--- config.mk ---
export PLATFORM = ihp-sg13g2
export DESIGN_NAME = alu_ex_stage
export DESIGN_NICKNAME = d
export VERILOG_FILES = /design/src/rtl/alu_ex_stage_pkg.sv /design/src/rtl/alu_ex_stage_alu_core.sv /design/src/rtl/alu_ex_stage.sv
export SDC_FILE = /design/constraint.sdc
export NUM_CORES = 1
export LEC_CHECK = 0
export BUFFER_PORTS_ARGS = -buffer_cell sg13g2_buf_2
export CORE_UTILIZATION = 34
export DETAILED_ROUTE_END_ITERATION = 8
export PLACE_DENSITY = 0.61
export SYNTH_ARGS = -nofsm -noshare
export SYNTH_HDL_FRONTEND = slang
export SYNTH_SLANG_ARGS = --single-unit
--- constraint.sdc ---
create_clock -name clk -period 2.9 [get_ports clk]
set_input_delay 0.145 -clock clk [delete_from_list [all_inputs] [get_ports clk]]
set_output_delay 0.145 -clock clk [all_outputs]
set_load 0.1 [all_outputs]
--- src/rtl/alu_ex_stage_pkg.sv ---
// Shared ALU control codes and datapath defaults for the EX stage and the ALU control decoder.
package alu_ex_stage_pkg;

    localparam int unsigned WIDTH_DEFAULT = 32;

    localparam logic [3:0] ALU_ADD  = 4'b0010;
    localparam logic [3:0] ALU_SUB  = 4'b0110;
    localparam logic [3:0] ALU_AND  = 4'b0000;
    localparam logic [3:0] ALU_OR   = 4'b0001;
    localparam logic [3:0] ALU_NOR  = 4'b0011;
    localparam logic [3:0] ALU_XOR  = 4'b1000;
    localparam logic [3:0] ALU_SLT  = 4'b0111;
    localparam logic [3:0] ALU_SLL  = 4'b0100;
    localparam logic [3:0] ALU_SRL  = 4'b0101;
    localparam logic [3:0] ALU_SRLV = 4'b1001;
    localparam logic [3:0] ALU_SRA  = 4'b1010;
    localparam logic [3:0] ALU_LUI  = 4'b1111;

endpackage

--- src/rtl/alu_ex_stage_alu_core.sv ---
// Combinational ALU: result and signed add/sub overflow from the ALU control code.
module alu_core
    import alu_ex_stage_pkg::*;
#(
    parameter int unsigned WIDTH = WIDTH_DEFAULT
) (
    input  logic [3:0]       alu_ctl,
    input  logic [WIDTH-1:0] op_a,
    input  logic [WIDTH-1:0] op_b,
    input  logic [4:0]       shamt,
    output logic [WIDTH-1:0] result,
    output logic             overflow
);

    logic [WIDTH-1:0] sum;
    logic [WIDTH-1:0] diff;
    logic             add_ovf;
    logic             sub_ovf;
    logic             slt_bit;

    // Wrapping add/sub; overflow when operand signs allow it and the result sign departs from a.
    always_comb begin
        sum     = op_a + op_b;
        diff    = op_a - op_b;
        add_ovf = (op_a[WIDTH-1] == op_b[WIDTH-1]) && (sum[WIDTH-1] != op_a[WIDTH-1]);
        sub_ovf = (op_a[WIDTH-1] != op_b[WIDTH-1]) && (diff[WIDTH-1] != op_a[WIDTH-1]);
        slt_bit = $signed(op_a) < $signed(op_b);
    end

    // Result and overflow mux; undefined codes produce zero with no overflow.
    always_comb begin
        result   = '0;
        overflow = 1'b0;
        case (alu_ctl)
            ALU_ADD: begin
                result   = sum;
                overflow = add_ovf;
            end
            ALU_SUB: begin
                result   = diff;
                overflow = sub_ovf;
            end
            ALU_AND:  result = op_a & op_b;
            ALU_OR:   result = op_a | op_b;
            ALU_NOR:  result = ~(op_a | op_b);
            ALU_XOR:  result = op_a ^ op_b;
            ALU_SLT:  result = {{(WIDTH-1){1'b0}}, slt_bit};
            ALU_SLL:  result = op_b << shamt;
            ALU_SRL:  result = op_b >> shamt;
            ALU_SRLV: result = op_b >> op_a[4:0];
            ALU_SRA:  result = $signed(op_b) >>> shamt;
            ALU_LUI:  result = WIDTH'({op_b[15:0], 16'h0000});
            default: begin
                result   = '0;
                overflow = 1'b0;
            end
        endcase
    end

endmodule

--- src/rtl/alu_ex_stage.sv ---
// EX stage: ALU plus the EX/MEM pipeline register and a count of latched valid instructions.
module alu_ex_stage
    import alu_ex_stage_pkg::*;
#(
    parameter int unsigned WIDTH    = WIDTH_DEFAULT,
    parameter bit          TRAP_OVF = 1'b1
) (
    input  logic             clk,
    input  logic             reset,
    input  logic             in_valid,
    input  logic             stall,
    input  logic             flush,
    input  logic [3:0]       alu_ctl,
    input  logic [WIDTH-1:0] op_a,
    input  logic [WIDTH-1:0] op_b,
    input  logic [4:0]       shamt,
    input  logic [4:0]       rd_in,
    input  logic             reg_write_in,
    input  logic             mem_read_in,
    input  logic             mem_write_in,
    input  logic [WIDTH-1:0] store_data_in,
    output logic             out_valid,
    output logic [WIDTH-1:0] alu_result,
    output logic             zero,
    output logic             overflow,
    output logic [4:0]       rd_out,
    output logic             reg_write_out,
    output logic             mem_read_out,
    output logic             mem_write_out,
    output logic [WIDTH-1:0] store_data_out,
    output logic [31:0]      ex_count
);

    logic [WIDTH-1:0] alu_res;
    logic             alu_ovf;

    logic             valid_q;
    logic [WIDTH-1:0] result_q;
    logic             zero_q;
    logic             ovf_q;
    logic [4:0]       rd_q;
    logic             reg_write_q;
    logic             mem_read_q;
    logic             mem_write_q;
    logic [WIDTH-1:0] store_data_q;
    logic [31:0]      ex_count_q;

    logic             load_valid;
    logic             trap;

    alu_core #(
        .WIDTH(WIDTH)
    ) u_alu_core (
        .alu_ctl (alu_ctl),
        .op_a    (op_a),
        .op_b    (op_b),
        .shamt   (shamt),
        .result  (alu_res),
        .overflow(alu_ovf)
    );

    // Qualify the incoming instruction: flush squashes it, an overflow trap kills its write.
    always_comb begin
        load_valid = in_valid && !flush;
        trap       = TRAP_OVF && alu_ovf;
    end

    // EX/MEM register: stall holds everything, flush clears valid and control, else all load.
    always_ff @(posedge clk or posedge reset) begin
        if (reset) begin
            valid_q      <= 1'b0;
            result_q     <= '0;
            zero_q       <= 1'b0;
            ovf_q        <= 1'b0;
            rd_q         <= '0;
            reg_write_q  <= 1'b0;
            mem_read_q   <= 1'b0;
            mem_write_q  <= 1'b0;
            store_data_q <= '0;
            ex_count_q   <= '0;
        end else if (!stall) begin
            result_q     <= alu_res;
            zero_q       <= (alu_res == '0);
            ovf_q        <= alu_ovf;
            rd_q         <= rd_in;
            store_data_q <= store_data_in;
            valid_q      <= load_valid;
            reg_write_q  <= load_valid && reg_write_in && !trap;
            mem_read_q   <= load_valid && mem_read_in;
            mem_write_q  <= load_valid && mem_write_in;
            if (load_valid) begin
                ex_count_q <= ex_count_q + 32'd1;
            end
        end
    end

    // Registered outputs straight from the pipeline register.
    always_comb begin
        out_valid      = valid_q;
        alu_result     = result_q;
        zero           = zero_q;
        overflow       = ovf_q;
        rd_out         = rd_q;
        reg_write_out  = reg_write_q;
        mem_read_out   = mem_read_q;
        mem_write_out  = mem_write_q;
        store_data_out = store_data_q;
        ex_count       = ex_count_q;
    end

endmodule

==> metrics.md, run 1 <==
| Metric | Value |
|---|---|
| Failing checks | max-fanout violations |
| Post-DP HPWL | 93.29 mm |
| Worst R2R Setup Slack | 0.27 ns |
| Sw power | 2.289 mW |
| First-pass GRT wire length | 155.5 mm |
| # port buffers | 224 |
| Routability congestion estimate from global placement | 0.6265 |
| Yosys warns | 1 |
| Sequential share of power | 0.351 |
| Via-per-instance ratio | 7.244 |
| Cell Int Power | 4.081 mW |
| Sw frac | 0.3591 |
| Largest fanout on the critical path | 8 |
| Tap Cells | 0 |
| Final WL | 108.6 mm |
| Worst slew pin tran | 0.7043 ns |
| Net Count, Synth | 2444 |
| Metal3 Use GR | 0.2111 |
| Iteration-0 DRC Markers | 1936 |
| Largest net degree at the start of global routing | 17 |
| Final Hold Viols | 0 |
| Distinct cells, synth | 35 |
| Cell Area, Synth | 0.03033 mm² |
| # DRC | 0 |
| Layout area overhead | 20.16% |
| # setup viols final | 0 |
| GR Metal2 Demand/Resource | 0.2701 |
| Worst-case reg-to-reg path depth | 12 |
| Worst-case clock buffer depth | 2 |
| VDD IR-drop max | 0.005188 V |
| Max Cap Viol | 0 |
| Post-synthesis mux area share | 0.2396 |
| Top Ports | 225 |
| Status | finished, violations left |
| Hold Crit Class | input port to register |
| H-tree Lvls | 4 |
| Arr. time, crit path | 2.87 ns |
| Clock power frac | 0.202 |
| Commonest non-fill, non-tap cell in the layout | buf_1 |
| Die width | 333.7 µm |
| Critical path capture point type | register |
| Synth Area per Inst | 13.04 µm² |
| Hold depth | 3 |
| Max-fanout violation count | 1 |
| Reg clk slew, reported paths | 0.03 ns |
| GRT Metal4 Usage | 0.01062 |
| Worst skew pair latency | 0.22 ns |
| Period minus WS final | 2.787 ns |
| Leak | 3404 nW |
| Initial antenna violation count | 0 |
| Total power | 6.373 mW |
| Vias in the first global route | 19940 |
| Worst Path Required | 2.98 ns |
| #FFs+latches synth | 107 |
| Synth Instances | 2326 |
| ANT nets after route | 0 |
| Post-layout util | 0.4146 |
| Compound-Gate Fraction of Synth Area | 0.1840 |
| Fill cells | 5660 |
| Router iterations before antenna repair | 5 |
| Register area share after synthesis | 0.1729 |
| Most Crowded Layer GR | Metal2 |
| Hold WS | 0.1282 ns |
| Setup crit start kind | input port |
| XOR/XNOR Fraction of Synth Area | 0.03829 |
| Pwr Density | 174.9 mW/mm² |
| Comb pwr share | 0.448 |
| Vias | 21040 |
| Setup TNS | 0 ns |
| Ant diodes | 0 |
| Root Driver | buf_16 |
| Crit path kind | input port to register |
| Row count | 78 |
| Fin. max-slew vios | 0 |
| Initial core utilization | 0.3451 |
| Gr usage total | 0.1223 |
| Fin crit share | 0.9610 |
| Most frequent cells in the layout | buf_1 (514), buf_2 (308), o21ai_1 (216) |
| Total die area | 0.1113 mm² |
| GR Overflow Total | 0 |
| CTS tree | built |
| Worst slew margin | 0.7191 |
| Core ar. | 0.08789 mm² |
| Avg WL per Cell | 37.38 µm |
| Die Ht | 333.7 µm |
| Peak Freq | 358.8 MHz |
| Nets | 3019 |
| Simple-gate share of the synthesized area | 0.2522 |
| Final Skew | 0.01824 ns |
| Layout cell share with drive strength beyond 1 | 0.1512 |
| CTS buffer count | 17 |
| Largest family of logic cells by synthesized area | simple AND/OR/NAND/NOR gates |
| Clock sinks | 107 |
==> through the flow <==
step / setup slack [ns] / cells / cell area [µm²]
6_report: 0.1132 / 2904 / 36440
4_1_cts: 0.04943 / 2877 / 35880
5_1_grt: -0.01826 / 2904 / 36440
3_5_place_dp: -0.5538 / 2851 / 35020
3_3_place_gp: -0.4339 / 2850 / 35010
2_1_floorplan: -0.1455 / 2326 / 30340
==> registers in the layout, summed over array words and instances, names as in the netlist <==
name / cells
alu_result: 32
ex_count: 32
store_data_out: 32
rd_out: 5
mem_read_out: 1
mem_write_out: 1
out_valid: 1
overflow: 1
reg_write_out: 1
zero: 1
==> cells by family after synthesis <==
family / after synthesis
xor gates and xnor gates: 80
AOI/OAI and AO/OA: 541
and+or+nand+nor: 872
muxes: 296
buffers and inverters: 430
DFF: 107
==> timing repair <==
action,CTS,global route
setup endpoints to repair,1,2
hold buffers,0,0
setup buffers,5,27
pin swaps,9,39
gates resized for setup,7,83
==> critical path: stages <==
cell	delay [ns]
buf_2	0.07
buf_1	0.12
buf_1	0.16
inv_1	0.14
o21ai_1	0.17
a21oi_1	0.22
nor4_1	0.21
buf_4	0.18
o21ai_1	0.15
a221oi_1	0.39
buf_1	0.18
or4_1	0.10
a21oi_1	0.14
nor4_1	0.22
nand4_1	0.18
o21ai_1	0.10
==> power groups by stage <==
stage               combinational, mW  clock [mW]  sequential, mW
CTS                              2.75        1.30            2.24
floorplan                        1.35           0            2.77
detailed placement               2.74           0            2.25
global route                     3.00        1.35            2.25
finish                           2.85        1.28            2.23
global placement                 2.71           0            2.24
==> cell usage after synthesis <==
library cell / count / share of area
mux2_1: 201 / 0.12
a22oi_1: 64 / 0.023
buf_4: 22 / 0.011
nand2_1: 211 / 0.050
inv_1: 79 / 0.014
a21oi_1: 148 / 0.044
or4_1: 9 / 0.0043
a221oi_1: 80 / 0.038
nand2b_1: 53 / 0.016
xor2_1: 26 / 0.012
nor3_1: 60 / 0.018
buf_8: 11 / 0.0086
nor2_2: 2 / 0.00072
buf_2: 61 / 0.018
and2_1: 52 / 0.016
mux4_1: 95 / 0.12
inv_2: 1 / 0.00024
a21oi_2: 1 / 0.00048
or3_1: 6 / 0.0025
buf_1: 256 / 0.061
nand3_1: 82 / 0.025
nand3b_1: 19 / 0.0080
and3_1: 17 / 0.0071
dfrbpq_1: 107 / 0.17
nand4_1: 42 / 0.015
and4_1: 23 / 0.011
or2_1: 31 / 0.0093
o21ai_1: 216 / 0.065
nor2b_1: 37 / 0.011
nor3_2: 2 / 0.0011
and3_2: 1 / 0.00042
a21o_1: 32 / 0.013
xnor2_1: 54 / 0.026
nor2_1: 196 / 0.047
nor4_1: 29 / 0.010
==> routing by layer <==
layer | routed length, µm | up-vias
Metal5 | 1417 | -
Metal4 | 10700 | 104
Metal3 | 52030 | 1363
Metal2 | 44410 | 9934
Metal1 | - | 9637
==> path summary, 6_finish.rpt <==
path                                            from                        endpoint
setup / recovery                             op_a[6]                zero$_DFFE_PP0N_
hold / removal                           mem_read_in        mem_read_out$_DFFE_PP0N_
setup reg to reg             ex_count[0]$_DFFE_PP0P_        ex_count[31]$_DFFE_PP0P_
hold reg to reg            alu_result[8]$_DFFE_PP0N_       alu_result[8]$_DFFE_PP0N_
max in group asynchronous                      reset        ex_count[29]$_DFFE_PP0P_
min in group asynchronous                      reset  store_data_out[20]$_DFFE_PP0N_
==> layout make-up <==
type | count | area, µm² | area share
Clock buffer | 17 | 771.1 | 0.02116
Clock inverter | 5 | 27.22 | 0.0007469
Inverter | 80 | 439.1 | 0.01205
Multi-Input combinational cell | 1789 | 21750 | 0.5969
Sequential cell | 107 | 5242 | 0.1438
Timing Repair Buffer | 906 | 8210 | 0.2253
No activity file was read; power rests on OpenSTA's default activity.
==> run 2: changes to the inputs <==
==> constraint.sdc (replaced) <==
create_clock -name clk -period 2.9 [get_ports clk]
set_input_delay 0.435 -clock clk [delete_from_list [all_inputs] [get_ports clk]]
set_output_delay 0.435 -clock clk [all_outputs]
set_load 0.1 [all_outputs]
==> run 2 against run 1 <==
The run ends with max-fanout violations, negative setup slack unresolved. Flip-flop and latch count is the same. Cell area is 8.7% higher. Sequential share of layout area is 1.1 points lower. Via count rose by 6.7%. Hold slack improved by 0.15 ns. Critical path depth up 3.
==> metrics.md, run 2 (synthesized netlist as in run 1, its figures left out) <==
| Metric | Value |
|---|---|
| Largest fanout on the critical path | 6 |
| Hold Crit Class | register to register |
| Pwr Density | 166.4 mW/mm² |
| Max Cap Viol | 0 |
| Layout cell share with drive strength beyond 1 | 0.1602 |
| Nets | 3374 |
| Avg WL per Cell | 35.14 µm |
| Leak | 3229 nW |
| Final Hold Viols | 0 |
| Post-DP HPWL | 97.95 mm |
| Root Driver | buf_16 |
| Period minus WS final | 2.955 ns |
| Row count | 78 |
| Metal2 wire length | 48.28 mm |
| Gr usage total | 0.1285 |
| Total die area | 0.1113 mm² |
| Final Skew | 0.008303 ns |
| H-tree Lvls | 4 |
| Peak Freq | 338.4 MHz |
| Top Ports | 225 |
| HP Start | ex_count[31]$_DFFE_PP0P_ |
| Routability congestion estimate from global placement | 0.6479 |
| Hold WS | 0.2784 ns |
| Worst-case clock buffer depth | 2 |
| VDD IR-drop max | 0.004135 V |
| # port buffers | 224 |
| RSZ-0062 raised after global routing | true |
| Most frequent cells in the layout | buf_1 (809), buf_2 (348), o21ai_1 (216) |
| Worst-case reg-to-reg path depth | 12 |
| Clock sinks | 107 |
| Setup WS post-layout | -0.05515 ns |
| Final non-filler cell area | 0.03960 mm² |
| R2R Path Start | ex_count[0]$_DFFE_PP0P_ |
| Vias in the first global route | 21300 |
| Status | finished, violations left |
| Die width | 333.7 µm |
| Hold EP | ex_count[31]$_DFFE_PP0P_ |
| Setup TNS | -0.09567 ns |
| DP Area | 0.03731 mm² |
| Fin. max-slew vios | 0 |
| Largest net degree at the start of global routing | 17 |
| Initial core utilization | 0.3451 |
| Vias | 22460 |
| Die Ht | 333.7 µm |
| GR Overflow Total | 0 |
| Failing checks | max-fanout violations, negative setup slack |
| # setup viols final | 2 |
| Arr. time, crit path | 3.04 ns |
| Layout area overhead | 30.57% |
| CTS buffer count | 17 |
| Worst slew margin | 0.7748 |
| Worst slew pin tran | 0.5646 ns |
| Tap Cells | 0 |
| Critical path capture point type | register |
| Setup crit start kind | input port |
| Commonest non-fill, non-tap cell in the layout | buf_1 |
| Worst Path Required | 2.98 ns |
| Reg-to-reg endpoint | ex_count[31]$_DFFE_PP0P_ |
| Initial antenna violation count | 0 |
| Final WL | 114.5 mm |
| Crit path kind | input port to register |
| Router iterations before antenna repair | 7 |
| Fin crit share | 1.019 |
| Worst R2R Setup Slack | 0.38 ns |
| Max-fanout violation count | 1 |
| CTS Hold Buffers Added | 0 |
| Worst skew pair latency | 0.22 ns |
| Via-per-instance ratio | 6.890 |
| First-pass GRT wire length | 163.7 mm |
| CTS tree | built |
| Core ar. | 0.08789 mm² |
| Post-layout util | 0.4506 |
| Ant diodes | 0 |
| ANT nets after route | 0 |
| Hold depth | 1 |
| DR WL Metal3 | 53.43 mm |
| Routed length on Metal4 | 11.55 mm |
| Iteration-0 DRC Markers | 2075 |
| # DRC | 0 |
| Reg clk slew, reported paths | 0.02 ns |
[run 2: cell count changes in the layout (fill, tap and decap cells not counted), moves of 5 or more]
| cell | before | now |
|---|---|---|
| a21oi_1 | 145 | 140 |
| a21oi_2 | 4 | 9 |
| buf_1 | 514 | 809 |
| buf_16 | 18 | 23 |
| buf_2 | 308 | 348 |
| buf_4 | 35 | 47 |
| nor3_1 | 60 | 55 |
| nor3_2 | 2 | 7 |
| nor4_1 | 27 | 18 |
| nor4_2 | 2 | 11 |
[run 2: power by group]
group | switching (mW) | internal (mW)
clock | 0.417 | 0.851
sequential | 0.0619 | 2.17
combinational | 1.88 | 1.20
total | 2.36 | 4.23
[run 2: critical path, cell delays in order]
cell	delay [ns]
buf_8	0.07
buf_8	0.09
mux4_1	0.26
mux2_1	0.18
o21ai_1	0.12
buf_2	0.12
and4_1	0.18
o21ai_1	0.09
a221oi_1	0.15
nand4_1	0.18
buf_1	0.10
nor2_1	0.07
nand4_1	0.16
nor4_2	0.22
nand4_1	0.17
buf_4	0.12
nor4_2	0.08
nand4_1	0.11
o21ai_1	0.12
[run 2: worst max-delay path by stage]
stage / start / endpoint / slack [ns] / depth (start not counted)
3_3_place_gp: alu_ctl[1] / zero$_DFFE_PP0N_ / -0.50 / 19
5_1_grt: op_a[6] / zero$_DFFE_PP0N_ / -0.18 / 21
4_1_cts: op_a[1] / zero$_DFFE_PP0N_ / 0.0007 / 20
6_report: shamt[1] / zero$_DFFE_PP0N_ / -0.06 / 19
2_1_floorplan: stall / ex_count[31]$_DFFE_PP0P_ / -0.21 / 21
3_5_place_dp: op_b[6] / zero$_DFFE_PP0N_ / -0.54 / 19
[run 2: per-layer routing]
layer,vias up,global-route usage,part of all wire
Metal3,1478,0.2157,0.47
Metal2,10570,0.2853,0.42
Metal4,75,0.01690,0.10
Metal5,-,0.003285,0.011
Metal1,10330,-,-
[run 2: timing repair]
action / in CTS / in global routing
gates resized for setup: 26 / 108
endpoints found under the hold margin: 0 / 0
endpoints found under the setup margin: 3 / 13
pin swaps: 29 / 72
setup buffers: 42 / 61
[run 2: area by class of cell]
class / count / area, µm²
Multi-Input combinational cell: 1789 / 21930
Fill cell: 5571 / 48290
Clock inverter: 5 / 27.22
Sequential cell: 107 / 5242
Clock buffer: 17 / 771.1
Inverter: 80 / 439.1
Timing Repair Buffer: 1261 / 11190
[run 2: stage by stage]
step                      power (mW)  worst slack [ns]  std cells
final                          6.589          -0.05515       3259
after global routing           6.825           -0.1822       3259
after CTS                      6.455         0.0006648       3204
after detailed placement       5.136           -0.5394       3142
after global placement         5.094           -0.4993       3141
after floorplan                4.124           -0.2091       2326
==> run 3: changes to the inputs <==
RECOVER_POWER = 50   (was not set)
SLEW_MARGIN = 5   (was not set)
==> run 3 against run 2 <==
Maximum frequency hardly changed. Via count fell by 0.16%. Sequential power hardly changed. Cell area fell by 0.47%. Critical path depth did not move. Clock power is essentially flat. The flow still finishes with violations (max-fanout violations, negative setup slack). Sequential share of layout area rose by 0.062 points. Wire length decreased by 0.31%. Clock skew barely moved.
==> metrics.md, run 3 (synthesized netlist as in run 1, its figures left out) <==
| Metric | Value |
|---|---|
| Setup WS post-layout | -0.05675 ns |
| Iteration-0 DRC Markers | 2037 |
| Worst-case clock buffer depth | 2 |
| Cell Chain, Critical Path | buf_2 -> buf_2 -> buf_1 -> nor2_1 -> and3_1 -> buf_1 -> nand3b_1 -> o21ai_1 -> a221oi_1 -> nand2_1 -> a221oi_1 -> and4_1 -> nand4_1 -> nor4_2 -> nand4_1 -> buf_4 -> nor4_2 -> nand4_1 -> o21ai_1 |
| Final WL | 114.2 mm |
| # DRC | 0 |
| Worst slew margin | 0.7795 |
| Die Ht | 333.7 µm |
| Post-layout util | 0.4485 |
| Vias in the first global route | 21300 |
| Routed length on Metal4 | 12.07 mm |
| Total die area | 0.1113 mm² |
| Worst skew pair latency | 0.22 ns |
| GR Overflow Total | 0 |
| Max-fanout violation count | 1 |
| VDD IR-drop max | 0.004414 V |
| Initial core utilization | 0.3451 |
| H-tree Lvls | 4 |
| DP Area | 0.03731 mm² |
| First-pass GRT wire length | 163.7 mm |
| Metal2 wire length | 47.59 mm |
| Failing checks | max-fanout violations, negative setup slack |
| Worst R2R Setup Slack | 0.36 ns |
| Worst path slowest cell | nor4_2 |
| Die width | 333.7 µm |
| Fin. max-slew vios | 0 |
| Max Cap Viol | 0 |
| Setup crit start kind | input port |
| Via-per-instance ratio | 6.879 |
| CTS buffer count | 17 |
| Hold depth | 1 |
| Setup crit end | zero$_DFFE_PP0N_ |
| Ant diodes | 0 |
| Avg WL per Cell | 35.03 µm |
| Fin cells | 3259 |
| Critical Path Stages | 19 |
| Arr. time, crit path | 3.04 ns |
| Leak | 3228 nW |
| Status | finished, violations left |
| Period minus WS final | 2.957 ns |
| Layout cell share with drive strength beyond 1 | 0.1301 |
| Root Driver | buf_16 |
| Largest fanout on the critical path | 8 |
| Setup TNS | -0.09980 ns |
| Tap Cells | 0 |
| Largest net degree at the start of global routing | 17 |
| Hold WS | 0.2771 ns |
| Routability congestion estimate from global placement | 0.6479 |
| Commonest non-fill, non-tap cell in the layout | buf_1 |
| Final Skew | 0.008334 ns |
| Layout area overhead | 29.96% |
| Gr usage total | 0.1285 |
| CP startpoint | alu_ctl[1] |
| RSZ-0062 raised after global routing | true |
| Hold Crit Class | register to register |
| CTS tree | built |
| Nets | 3374 |
| Reg clk slew, reported paths | 0.02 ns |
| Top Ports | 225 |
| Router iterations before antenna repair | 5 |
| Most frequent cells in the layout | buf_1 (904), buf_2 (253), o21ai_1 (216) |
| Pwr Density | 166.2 mW/mm² |
| Clock sinks | 107 |
| Peak Freq | 338.2 MHz |
| Worst path max stage delay | 0.23 ns |
| Row count | 78 |
| Final non-filler cell area | 0.03941 mm² |
| Worst slew pin tran | 0.5528 ns |
| DR WL Metal3 | 53.11 mm |
| Buf+Inv Stages, Crit Path | 5 |
| # setup viols final | 2 |
| Worst Path Required | 2.98 ns |
| Crit path kind | input port to register |
| Critical path capture point type | register |
| Final Hold Viols | 0 |
| Cells after DPL | 3142 |
| Reg-to-reg endpoint | ex_count[31]$_DFFE_PP0P_ |
| R2R Path Start | ex_count[0]$_DFFE_PP0P_ |
| Post-DP HPWL | 97.95 mm |
| Pre-CTS setup slack | -0.5394 ns |
| Total power | 6.550 mW |
| Fin crit share | 1.020 |
| Initial antenna violation count | 0 |
| Worst-case reg-to-reg path depth | 12 |
| Most used cell, CP | nand4_1 |
| CP delay by family, top | simple AND/OR/NAND/NOR gates |
| Vias | 22420 |
| ANT nets after route | 0 |
| Core ar. | 0.08789 mm² |
| # port buffers | 224 |
run 3: repair_timing:
item / 4_1_cts / 5_1_grt
setup buffers: 42 / 61
hold buffers: 0 / 0
setup endpoints to repair: 3 / 13
gates resized for setup: 26 / 108
pin swaps: 29 / 72
run 3: final cells by class:
class,instances,area [µm²]
flip-flops and latches,107,5242
clock buffers,17,771.1
fillers,5610,48470
clock inverters,5,27.22
inverters,80,437.3
multi-input cells,1789,21920
repair buffers,1261,11010
run 3: how the worst min path moves through the flow:
stage                             start                       end  slack [ns]
2_1_floorplan               mem_read_in  mem_read_out$_DFFE_PP0N_        0.55
4_1_cts        ex_count[31]$_DFFE_PP0P_  ex_count[31]$_DFFE_PP0P_        0.29
3_5_place_dp   ex_count[31]$_DFFE_PP0P_  ex_count[31]$_DFFE_PP0P_        0.28
3_3_place_gp   ex_count[31]$_DFFE_PP0P_  ex_count[31]$_DFFE_PP0P_        0.27
6_report       ex_count[31]$_DFFE_PP0P_  ex_count[31]$_DFFE_PP0P_        0.28
5_1_grt        ex_count[31]$_DFFE_PP0P_  ex_count[31]$_DFFE_PP0P_        0.29
run 3: report_power, final:
part	total, mW	internal [mW]	switching (mW)
Sequential	2.23	2.17	0.0591
Clock	1.27	0.851	0.416
Combinational	3.05	1.17	1.88
Total	6.55	4.19	2.35
run 3: per-layer routing:
metal   GRT usage  part of all wire  vias up
Metal1          -                 -    10330
Metal2     0.2853              0.42    10490
Metal5   0.003285             0.012        -
Metal3     0.2157              0.47     1490
Metal4    0.01690              0.11      105
run 3: worst reg2reg max path: cells and delay by family, from the launching register on:
kind,cells,stage delay [ns]
simple gates,11,2.07
flops,1,0.24
xor+xnor,1,0.11
